File: src/rtl/mem_bus_arbiter.sv
// Two-port arbiter sharing one single-port RAM between an instruction-fetch port
// and a data port. The data port wins by default; fetch is guaranteed service after STARVE_MAX data grants.
module mem_bus_arbiter #(
  parameter int AW         = 16,
  parameter int DW         = 32,
  parameter int STARVE_MAX = 3
) (
  input  logic          clk,
  input  logic          rst,
  input  logic          if_req,
  input  logic [AW-1:0] if_addr,
  output logic          if_gnt,
  output logic          if_valid,
  output logic [DW-1:0] if_rdata,
  input  logic          dm_req,
  input  logic          dm_we,
  input  logic [AW-1:0] dm_addr,
  input  logic [DW-1:0] dm_wdata,
  output logic          dm_gnt,
  output logic          dm_valid,
  output logic [DW-1:0] dm_rdata,
  output logic [AW-1:0] mem_addr,
  output logic [DW-1:0] mem_wdata,
  output logic          mem_rw,
  input  logic [DW-1:0] mem_rdata
);

  // state  | meaning
  // IDLE   | no RAM access this cycle, bus driven to zero
  // IF_ACC | fetch read in progress, if_gnt high
  // DM_ACC | data load/store in progress, dm_gnt high
  typedef enum logic [1:0] {IDLE, IF_ACC, DM_ACC} state_t;

  localparam int CW = (STARVE_MAX < 1) ? 1 : $clog2(STARVE_MAX + 1);
  localparam logic [CW-1:0] SMAX = CW'(STARVE_MAX);

  state_t        state;
  logic [CW-1:0] starve_cnt;
  logic          pick_dm;
  logic          pick_if;

  always_comb begin
    pick_dm = dm_req && (!if_req || (starve_cnt < SMAX));
    pick_if = if_req && (!dm_req || (starve_cnt >= SMAX));
  end

  always_ff @(posedge clk or negedge rst) begin
    if (!rst) begin
      state      <= IDLE;
      starve_cnt <= '0;
      if_gnt     <= 1'b0;
      dm_gnt     <= 1'b0;
      if_valid   <= 1'b0;
      dm_valid   <= 1'b0;
      if_rdata   <= '0;
      dm_rdata   <= '0;
      mem_addr   <= '0;
      mem_wdata  <= '0;
      mem_rw     <= 1'b0;
    end else begin
      // Completion of the access that ends at this edge
      if_valid <= (state == IF_ACC);
      dm_valid <= (state == DM_ACC);
      if (state == IF_ACC)
        if_rdata <= mem_rdata;
      if ((state == DM_ACC) && !mem_rw)
        dm_rdata <= mem_rdata;

      if (pick_dm) begin
        state     <= DM_ACC;
        if_gnt    <= 1'b0;
        dm_gnt    <= 1'b1;
        mem_addr  <= dm_addr;
        mem_wdata <= dm_wdata;
        mem_rw    <= dm_we;
        if (!if_req)
          starve_cnt <= '0;
        else if (starve_cnt < SMAX)
          starve_cnt <= starve_cnt + 1'b1;
      end else if (pick_if) begin
        state      <= IF_ACC;
        if_gnt     <= 1'b1;
        dm_gnt     <= 1'b0;
        mem_addr   <= if_addr;
        mem_wdata  <= '0;
        mem_rw     <= 1'b0;
        starve_cnt <= '0;
      end else begin
        state     <= IDLE;
        if_gnt    <= 1'b0;
        dm_gnt    <= 1'b0;
        mem_addr  <= '0;
        mem_wdata <= '0;
        mem_rw    <= 1'b0;
        if (!if_req)
          starve_cnt <= '0;
      end
    end
  end

endmodule

File: config.mk
export PLATFORM = ihp-sg13g2
export DESIGN_NAME = mem_bus_arbiter
export DESIGN_NICKNAME = d
export VERILOG_FILES = /design/src/rtl/mem_bus_arbiter.sv
export SDC_FILE = /design/constraint.sdc
export NUM_CORES = 1
export LEC_CHECK = 0
export BUFFER_PORTS_ARGS = -buffer_cell sg13g2_buf_2
export CAP_MARGIN = 10
export CORE_UTILIZATION = 49
export CTS_BUF_LIST = sg13g2_buf_4 sg13g2_buf_8
export CTS_CLUSTER_DIAMETER = 40
export CTS_CLUSTER_SIZE = 5
export DETAILED_ROUTE_END_ITERATION = 7
export GPL_ROUTABILITY_DRIVEN = 0
export PLACE_DENSITY = 0.83
export SYNTH_ARGS = -nofsm -noshare
export SYNTH_HDL_FRONTEND = slang
export SYNTH_SLANG_ARGS = --single-unit
File: constraint.sdc
create_clock -name clk -period 0.9 [get_ports clk]
set_input_delay 0.135 -clock clk [delete_from_list [all_inputs] [get_ports clk]]
set_output_delay 0.135 -clock clk [all_outputs]
set_load 0.02 [all_outputs]
==> Word level (Yosys, flattened, before mapping) <==
Index checks and enable logic that the tools add are counted.
{ "word_totals": {"register_bits": 121, "latchBits": 0, "ram_bits": 0, "mem_bits_ro": 0, "in_bits": 101, "out_inout_bits": 117, "word_cells": 41, "memories": 0} }
{ "classes": {"addsub": 1, "mul": 0, "div_mod_pow": 0, "magnitude_cmp": 2, "eq_ne": 4, "shift": 0, "muxes": 14, "n_bitwise": 0, "reduce_logical": 9} }
{ "op_table": {"columns": ["cell", "n"], "rows": [
  ["16-bit 2-to-1 mux", 2],
  ["32-bit 2-to-1 mux", 1],
  ["2-bit 2-to-1 mux", 6],
  ["1-bit 2-to-1 mux", 5],
  ["1-bit logical AND", 3],
  ["1-bit logical NOT", 3],
  ["3-bit by 1-bit != test with 1-bit output (second input constant)", 1],
  ["3-bit by 2-bit != test with 1-bit output (second input constant)", 1],
  ["2-bit by 1-bit adder with 2-bit output (second input constant)", 1],
  ["2-bit by 1-bit equality test with 1-bit output (second input constant)", 1],
  ["2-bit equality test (second input constant)", 1],
  ["2-bit >= comparator (second input constant)", 1],
  ["1-bit logical OR", 2],
  ["2-bit less-than comparator (second input constant)", 1],
  ["2-bit AND reduction", 1]
]} }

==> Logic depth before layout (Yosys ltp) <==
Gate-level depths: netlist of the first run.
{ "logic_depth": {"depth_word": 5, "mapped_depth": 6} }

==> Worst setup path before layout of the first run <==
Ideal clock, no wire load.
{ "synth_path": {"path_kind": "register to register", "startpoint": "register, netlist name dm_gnt", "endpoint": "register dm_rdata[10]", "setup_ns": 0.122, "t_arrival_ns": 0.792, "required_time_ns": 0.778, "setup_slack_ns": -0.014, "path_stages_with_launch": 6, "n_path_buf": 2, "period_less_slack_ns": 0.914, "cell_sequence": "dfrbpq_1 -> nor2b_2 -> nor2b_2 -> buf_8 -> buf_16 -> mux2_1"} }
{ "synth_rtl": {"columns": ["item", "line", "source"], "rows": [
  ["end signal, assigned", "67", "dm_rdata <= mem_rdata;"],
  ["end, declared", "21", "output logic [DW-1:0] dm_rdata,"]
]} }

==> results of run 1 <==
==> cell usage after synthesis <==
master	count
buf_2	3
nor2b_2	3
buf_4	4
buf_16	3
nor2_1	18
buf_8	7
a21o_1	16
a21oi_2	1
inv_1	1
and3_1	1
nor2b_1	1
xnor2_1	1
nand2_1	18
dfrbpq_1	119
mux2_1	62
and2_1	33
mux2_2	2
==> state kept, by name, indices dropped and copies added (netlist names) <==
register and count:
dm_gnt 1, dm_rdata 32, dm_valid 1, if_rdata 32
if_valid 1, mem_addr 16, mem_rw 1, mem_wdata 32
starve_cnt 2, state 1
==> power by group through the flow <==
stage | registers, W | clock network (W) | logic [W]
global route | 0.00835 | 0.00467 | 0.00279
detailed placement | 0.00815 | 0 | 0.00174
global placement | 0.00814 | 0 | 0.00170
finish | 0.00831 | 0.00438 | 0.00267
floorplan | 0.00848 | 0 | 0.000502
CTS | 0.00810 | 0.00425 | 0.00202
==> area by class of cell <==
cell class	instances	area share
clock inverter	9	0.003520
clock buffer	49	0.06154
timing repair buffer	370	0.3636
multi-input combinational	156	0.1455
sequential	119	0.4254
inverter	1	0.0003911
==> worst register-to-register path, stage by stage (launching register included) <==
cell,delay (ps)
dfrbpq_2,190
nor2b_2,100
nor2b_2,130
buf_8,110
buf_8,90
mux2_1,180
==> logic make-up (layout without fill, tap and decap cells) <==
family	after synthesis	after routing	share of synthesized area
AO/OA/AOI/OAI	17	17	0.02643
XOR/XNOR	1	1	0.001762
buffers and inverters	18	429	0.04757
flip-flops	119	119	0.7076
multiplexers	64	64	0.1414
AND/OR/NAND/NOR	74	74	0.07531
==> what timing repair did <==
| item | CTS | global route |
|---|---|---|
| hold buffers | 101 | 0 |
| hold endpoints to repair | 116 | 0 |
| setup buffers | 2 | 2 |
| pin swaps | 0 | 1 |
| gates resized for setup | 2 | 117 |
| setup endpoints to repair | 23 | 127 |
==> per-stage QoR <==
stage / setup slack [ps] / cells / hold slack [ps]
after floorplan: 28.58 / 293 / 221.5
after global placement: 10.86 / 543 / 256.6
after detailed placement: -29.00 / 543 / 260.9
after CTS: -8.947 / 704 / 228.4
after global routing: -62.41 / 704 / 220.2
final: -27.77 / 704 / 246.3
==> how the worst min path moves through the flow <==
stage                         endpoint  slack (ps)  depth (start not counted)
2_1_floorplan         mem_rw$_DFF_PN0_         220                          1
3_3_place_gp        dm_valid$_DFF_PN0_         260                          1
3_5_place_dp        dm_valid$_DFF_PN0_         260                          1
4_1_cts         mem_wdata[9]$_DFF_PN0_         230                          3
5_1_grt        mem_wdata[21]$_DFF_PN0_         220                          3
6_report       mem_wdata[31]$_DFF_PN0_         250                          3
==> routing by layer <==
layer   wire length, um  share of wire  up-vias  global-route usage
Metal1                -              -     1892                   -
Metal5                0              0        -                   0
Metal4              975          0.037        0            0.003042
Metal3            10960           0.42      140              0.1807
Metal2            14390           0.55     2004              0.3049
==> results.sh, run 1 <==
export IMPL_grt_pass1_vias=4224
export IMPL_nWellTaps=0
export IMPL_multiInputGateArea_um2=2025
export IMPL_crit_arrival_ps=1220
export IMPL_final_common_cell="buf_2"
export IMPL_crit_family="simple AND/OR/NAND/NOR gates"
export IMPL_r2r_start="dm_gnt$_DFF_PN0_"
export IMPL_min_from="dm_wdata[31]"
export IMPL_cts_buffer_depth=3
export IMPL_crit_type="flip-flop to flip-flop"
export IMPL_nNetsFinal=798
export IMPL_path_clk_slew_ps=40
export IMPL_cp_end_kind="flip-flop"
export IMPL_clock_latency_ps=430
export IMPL_cts_inserted_buffers=49
export IMPL_dr_pass1_iters=4
export IMPL_slew_limit_headroom=0.9015
export IMPL_worst_pin_slew_ps=247.0
export IMPL_postPlaceCellArea_um2=10420
export IMPL_worst_setup_path_start_kind="flip-flop"
export IMPL_cts_max_level=5
export IMPL_final_core_util=0.8640
export IMPL_antennaDiodeCount=0
export IMPL_vias=4036
export IMPL_skew_ps=16.98
export IMPL_required_ps=1190
export IMPL_crit_chain="nor2b_2, nor2b_2, buf_8, buf_8, mux2_1"
export IMPL_detail_route_vias_per_cell=5.733
export IMPL_finalHoldViolations=0
export IMPL_ir_drop_v=0.01136
export IMPL_run_status="finished with violations"
export IMPL_mostFrequentLayoutCells="buf_2, dlygate4sd3_1, buf_8"
export IMPL_critical_path_depth=5
export IMPL_synth_area_um2=8239
export IMPL_synth_nets=394
export IMPL_route_final_wire_length_um=26320
export IMPL_p_int_w=0.01228
export IMPL_grt_use_total=0.1188
export IMPL_ff2ff_path_depth=5
export IMPL_design_die_area_um2=27120
export IMPL_cap_violations=0
export IMPL_grt_antenna_before_repair=0
export IMPL_hold_path_class="input pin to flip-flop"
export IMPL_die_y_um=164.7
export IMPL_gr_total_overflow=0
export IMPL_clock_power_share=0.285
export IMPL_switching_share=0.2007
export IMPL_wl_per_cell_um=37.39
export IMPL_slowest_delay_ps=190
export IMPL_root_buffer="buf_4"
export IMPL_cts_sinks=119
export IMPL_grt_start_max_net_pins=17
export IMPL_drive_gt1_frac=0.5014
export IMPL_critPathLaunch="dm_gnt$_DFF_PN0_"
export IMPL_total_power_w=0.01536
export IMPL_syn_inst=293
export IMPL_initial_core_util=0.5115
export IMPL_drtIter0Drc=260
export IMPL_syn_to_final_growth_pct=68.90
export IMPL_setup_viol=10
export IMPL_slew_violations=0
export IMPL_final_area_um2=13920
export IMPL_cellPowerDensity_nw_per_um2=1104
export IMPL_ys_ff_latch=119
export IMPL_io_pins=218
export IMPL_yosys_warnings=1
export IMPL_p_comb_frac=0.174
export IMPL_rr_endpoint="dm_rdata[23]$_DFFE_PN0P_"
export IMPL_drv_fanout=1
export IMPL_row_count=33
export IMPL_critPathCapture="dm_rdata[23]$_DFFE_PN0P_"
export IMPL_avgSynthCellArea_um2=28.12
export IMPL_fin_crit_sh=1.031
export IMPL_fin_tns_setup_ps=-85.65
export IMPL_cp_max_fo=8
export IMPL_ys_seq_area_frac=0.7076
export IMPL_drc=0
export IMPL_seq_area_um2=5920
export IMPL_synth_top_area_cell="dfrbpq_1"
export IMPL_timing_final_ws_setup_ps=-27.77
export IMPL_die_width_um=164.7
export IMPL_fill_cells=386
export IMPL_seq_power_share=0.541
export IMPL_slowest_stage="dfrbpq_2"
export IMPL_grt_setup_unrepaired="true"
export IMPL_p_leak_nw=332.6
export IMPL_yosys_top_cells_area="dfrbpq_1, mux2_1, and2_1, a21o_1, buf_8"
export IMPL_fin_crit_ps=927.8
export IMPL_port_buffers=217
export IMPL_dp_hpwl_um=14530
export IMPL_post_synth_top_area_fraction=0.7076
export IMPL_timing_fmax_mhz=1078
export IMPL_grt_pass1_wl_um=34500
export IMPL_synth_cell_types=17
export IMPL_reg2reg_slack_ps=-30
export IMPL_cts_tree="built"
export IMPL_core_um2=16110
export IMPL_violations="fanout limit, setup timing"
export IMPL_final_antenna_net_count=0
export IMPL_critical_path_buf_inv_count=2
export IMPL_p_sw_w=0.003083
Power figures use the tool's default switching activity.
==> inputs of run 2 (changes only) <==
==> constraint.sdc (replaced) <==
create_clock -name clk -period 1 [get_ports clk]
set_input_delay 0.15 -clock clk [delete_from_list [all_inputs] [get_ports clk]]
set_output_delay 0.15 -clock clk [all_outputs]
set_load 0.02 [all_outputs]
==> results.sh, run 2 (synthesis results as in run 1) <==
export IMPL_run_status="finished with violations"
export IMPL_violations="fanout limit"
export IMPL_required_ps=1300
export IMPL_crit_chain="and3_2, nor2b_2, buf_8, buf_2, and2_1"
export IMPL_drc=0
export IMPL_dp_hpwl_um=14760
export IMPL_nNetsFinal=794
export IMPL_root_buffer="buf_4"
export IMPL_path_clk_slew_ps=40
export IMPL_initial_core_util=0.5115
export IMPL_gr_total_overflow=0
export IMPL_die_width_um=164.7
export IMPL_antennaDiodeCount=0
export IMPL_cts_max_level=5
export IMPL_crit_type="flip-flop to flip-flop"
export IMPL_fill_cells=482
export IMPL_final_common_cell="buf_2"
export IMPL_crit_arrival_ps=1260
export IMPL_worst_setup_path_start_kind="flip-flop"
export IMPL_port_buffers=217
export IMPL_slowest_delay_ps=200
export IMPL_grt_start_max_net_pins=17
export IMPL_slowest_stage="dfrbpq_1"
export IMPL_syn_to_final_growth_pct=57.04
export IMPL_grt_antenna_before_repair=0
export IMPL_drv_fanout=1
export IMPL_io_pins=218
export IMPL_final_antenna_net_count=0
export IMPL_row_count=33
export IMPL_p_leak_nw=356.0
export IMPL_pre_cts_ws_ps=37.16
export IMPL_wl_per_cell_um=33.68
export IMPL_skew_ps=8.408
export IMPL_slew_violations=0
export IMPL_fin_crit_ps=957.5
export IMPL_cts_sinks=119
export IMPL_cp_max_fo=8
export IMPL_fin_crit_sh=0.9575
export IMPL_nWellTaps=0
export IMPL_die_y_um=164.7
export IMPL_grt_use_total=0.1170
export IMPL_design_die_area_um2=27120
export IMPL_mostFrequentLayoutCells="buf_2, dfrbpq_1, dlygate4sd3_1"
export IMPL_grt_pass1_vias=4195
export IMPL_critical_path_buf_inv_count=2
export IMPL_crit_family="simple AND/OR/NAND/NOR gates"
export IMPL_dr_pass1_iters=4
export IMPL_fin_tns_setup_ps=0
export IMPL_detail_route_vias_per_cell=5.550
export IMPL_hold_path_class="input pin to flip-flop"
export IMPL_reg_largest_list="dm_rdata x32, if_rdata x32, mem_wdata x32"
export IMPL_cts_tree="built"
export IMPL_finalHoldViolations=0
export IMPL_core_um2=16110
export IMPL_cts_inserted_buffers=49
export IMPL_timing_final_ws_setup_ps=42.46
export IMPL_grt_pass1_wl_um=34440
export IMPL_clock_latency_ps=430
export IMPL_drive_gt1_frac=0.4271
export IMPL_setup_viol=0
export IMPL_cellPowerDensity_nw_per_um2=1004
export IMPL_timing_fmax_mhz=1044
export IMPL_drtIter0Drc=193
export IMPL_cap_violations=0
export IMPL_vias=3885
export IMPL_slew_limit_headroom=0.9090
export IMPL_route_final_wire_length_um=23580
export IMPL_cts_buffer_depth=3
export IMPL_ir_drop_v=0.01022
export IMPL_worst_pin_slew_ps=228.2
export IMPL_cp_end_kind="flip-flop"
## run 2: cell types whose count changed in the layout (fill, tap and decap cells not counted)
cell	previous run	this run
nor2_1	17	18
dlygate4sd3_1	100	99
buf_2	175	228
buf_16	2	0
nor2_2	1	0
dfrbpq_2	50	1
nor2b_2	4	3
buf_8	80	28
buf_4	37	35
nor2b_1	0	1
dfrbpq_1	69	118
## run 2: tightest hold or removal path: cells and delay by family
family / cells / cell delay (ps)
compound gates: 1 / 90
simple gates: 2 / 100
buf+inv: 1 / 90
## run 2: final timing paths
check	cells past startpoint	slack, ps	endpoint	from
min	4	50	mem_addr[4]$_DFF_PN0_	dm_req
max reg2reg	5	40	mem_wdata[16]$_DFF_PN0_	starve_cnt[1]$_DFF_PN0_
max in group asynchronous	3	560	if_rdata[16]$_DFFE_PN0P_	rst
min reg2reg	1	280	dm_valid$_DFF_PN0_	state[0]$_DFF_PN0_
max	5	40	mem_wdata[16]$_DFF_PN0_	starve_cnt[1]$_DFF_PN0_
min in group asynchronous	2	100	dm_rdata[28]$_DFFE_PN0P_	rst
## run 2: layer usage
layer,track usage,routed length [um]
Metal5,0,0
Metal4,0.002704,784
Metal3,0.1764,10260
Metal2,0.3027,12530
## run 2: area by class of cell
class / count / area (um^2) / area share
repair buffers: 366 / 4179 / 0.3230
clock inverters: 9 / 48.99 / 0.003786
multi-input cells: 156 / 2018 / 0.1559
inverters: 1 / 5.443 / 0.0004207
flip-flops and latches: 119 / 5831 / 0.4507
clock buffers: 49 / 856.4 / 0.06619
## run 2: timing repair
| item | in CTS | in global routing |
|---|---|---|
| hold buffers | 99 | 0 |
| setup buffers | 0 | 4 |
| resized for setup | 0 | 11 |
| hold endpoints to repair | 115 | 0 |
| endpoints found under the setup margin | 0 | 32 |
## run 2: report_power, final
group          internal, W  switching [W]
sequential         0.00709       0.000203
clock              0.00240        0.00146
combinational     0.000971       0.000870
## run 2: metrics by stage
| step | hold slack [ps] | power, W | area, um^2 | cells | util |
|---|---|---|---|---|---|
| after global routing | 45.33 | 0.01341 | 12940 | 700 | 0.8033 |
| after floorplan | 236.5 | 0.008084 | 8239 | 293 | - |
| after global placement | 257.4 | 0.008833 | 10350 | 540 | 0.6426 |
| after CTS | 4.017 | 0.01291 | 12870 | 697 | 0.7991 |
| after detailed placement | 276.3 | 0.008880 | 10350 | 540 | 0.6426 |
| final | 46.34 | 0.01300 | 12940 | 700 | 0.8033 |
==> inputs of run 3 (changes only) <==
--- a/config.mk
+++ b/config.mk
@@ -7,6 +7,7 @@
 export LEC_CHECK = 0
 export BUFFER_PORTS_ARGS = -buffer_cell sg13g2_buf_2
 export CAP_MARGIN = 10
+export CORE_MARGIN = 30
 export CORE_UTILIZATION = 49
 export CTS_BUF_LIST = sg13g2_buf_4 sg13g2_buf_8
 export CTS_CLUSTER_DIAMETER = 40
==> results.sh, run 3 (synthesis results as in run 1) <==
export IMPL_run_status="finished with violations"
export IMPL_violations="fanout limit"
export IMPL_setup_viol=0
export IMPL_nNetsFinal=795
export IMPL_ir_drop_v=0.009935
export IMPL_min_from="dm_req"
export IMPL_gr_total_overflow=0
export IMPL_cts_tree="built"
export IMPL_slew_violations=0
export IMPL_slowest_delay_ps=220
export IMPL_worst_setup_path_start_kind="flip-flop"
export IMPL_drv_fanout=1
export IMPL_io_pins=218
export IMPL_detail_route_vias_per_cell=5.575
export IMPL_timing_final_ws_setup_ps=20.87
export IMPL_final_common_cell="buf_2"
export IMPL_drive_gt1_frac=0.4137
export IMPL_port_buffers=217
export IMPL_final_area_um2=12820
export IMPL_die_width_um=189.7
export IMPL_drtIter0Drc=277
export IMPL_crit_arrival_ps=1280
export IMPL_timing_fmax_mhz=1021
export IMPL_fin_crit_ps=979.1
export IMPL_r2r_start="starve_cnt[0]$_DFF_PN0_"
export IMPL_multiInputGateArea_um2=2018
export IMPL_required_ps=1300
export IMPL_grt_pass1_vias=4235
export IMPL_cp_end_kind="flip-flop"
export IMPL_cp_max_fo=7
export IMPL_fin_crit_sh=0.9791
export IMPL_hold_path_class="input pin to flip-flop"
export IMPL_row_count=34
export IMPL_cts_inserted_buffers=49
export IMPL_worst_pin_slew_ps=238.3
export IMPL_grt_use_total=0.09763
export IMPL_initial_core_util=0.4965
export IMPL_cellPowerDensity_nw_per_um2=1016
export IMPL_core_um2=16590
export IMPL_slew_limit_headroom=0.9050
export IMPL_fin_tns_setup_ps=0
export IMPL_p_leak_nw=381.1
export IMPL_cts_max_level=5
export IMPL_dr_pass1_iters=4
export IMPL_whs_endpoint="mem_addr[10]$_DFF_PN0_"
export IMPL_crit_type="flip-flop to flip-flop"
export IMPL_wl_per_cell_um=37.90
export IMPL_grt_pass1_wl_um=37470
export IMPL_antennaDiodeCount=0
export IMPL_vias=3908
export IMPL_cap_violations=0
export IMPL_pre_cts_ws_ps=47.40
export IMPL_reg2reg_slack_ps=20
export IMPL_grt_antenna_before_repair=0
export IMPL_postCtsSetupRepairBufs=0
export IMPL_drc=0
export IMPL_slowest_stage="dfrbpq_1"
export IMPL_nWellTaps=0
export IMPL_critical_path_buf_inv_count=1
export IMPL_postPlaceCellArea_um2=10300
export IMPL_min_path_cells=4
export IMPL_cts_buffer_depth=3
export IMPL_rr_endpoint="mem_addr[14]$_DFF_PN0_"
export IMPL_path_clk_slew_ps=40
export IMPL_clock_latency_ps=430
export IMPL_syn_to_final_growth_pct=55.65
export IMPL_final_antenna_net_count=0
export IMPL_dp_hpwl_um=17300
export IMPL_seq_area_um2=5830
export IMPL_grt_start_max_net_pins=17
export IMPL_crit_chain="and3_1, buf_1, nor2_1, a21o_1"
export IMPL_fill_cells=567
export IMPL_design_die_area_um2=35970
export IMPL_finalHoldViolations=0
export IMPL_root_buffer="buf_4"
export IMPL_mostFrequentLayoutCells="buf_2, dfrbpq_1, dlygate4sd3_1"
export IMPL_ff2ff_path_depth=4
export IMPL_die_y_um=189.7
export IMPL_total_power_w=0.01303
export IMPL_crit_family="simple AND/OR/NAND/NOR gates"
export IMPL_route_final_wire_length_um=26570
export IMPL_hold_ws_ps=49.54
export IMPL_skew_ps=14.81
export IMPL_grt_setup_unrepaired="false"
export IMPL_reg_largest_list="dm_rdata x32, if_rdata x32, mem_wdata x32"
export IMPL_cts_sinks=119
[run 3: changes by cell type in the layout (fill, tap and decap cells not counted), sizes merged]
cell	before	now
buf	316	317
[run 3: through the flow]
stage,std cells,utilization
after detailed placement,544,0.6208
after CTS,701,0.7728
after floorplan,293,-
after global routing,701,0.7728
after global placement,544,0.6208
final,701,0.7728
[run 3: how the worst max path moves through the flow]
stage | startpoint | endpoint | slack [ps] | cells after the start
2_1_floorplan | dm_gnt$_DFF_PN0_ | dm_rdata[10]$_DFFE_PN0P_ | 90 | 5
3_3_place_gp | dm_gnt$_DFF_PN0_ | dm_rdata[15]$_DFFE_PN0P_ | 80 | 5
3_5_place_dp | dm_gnt$_DFF_PN0_ | dm_rdata[20]$_DFFE_PN0P_ | 50 | 5
4_1_cts | dm_gnt$_DFF_PN0_ | dm_rdata[18]$_DFFE_PN0P_ | 50 | 5
5_1_grt | starve_cnt[0]$_DFF_PN0_ | mem_wdata[27]$_DFF_PN0_ | 3 | 4
6_report | starve_cnt[0]$_DFF_PN0_ | mem_addr[14]$_DFF_PN0_ | 20 | 4
[run 3: timing repair]
item                                   4_1_cts  5_1_grt
endpoints found under the hold margin      115        0
gates resized for setup                      0        0
hold buffers                                99        0
[run 3: power breakdown]
group          internal (W)  switching, W
Clock               0.00240       0.00149
Combinational      0.000955      0.000909
Sequential          0.00709      0.000194
[run 3: per-layer routing]
metal	up-vias	track usage	wire (um)
Metal5	-	0	0
Metal4	0	0.004427	1093
Metal3	140	0.1569	12080
Metal2	1883	0.2384	13390
Metal1	1885	-	-
[run 3: cell type report]
class	count	area share
Inverter	1	0.0004244
Multi-Input combinational cell	156	0.1573
Clock buffer	49	0.06678
Timing Repair Buffer	367	0.3171
Clock inverter	9	0.003820
Sequential cell	119	0.4546
[run 3: worst reg2reg max path, stage by stage, from the launching register on]
cell and delay (ps):
dfrbpq_1 220, and3_1 200, buf_1 210, nor2_1 110
a21o_1 130
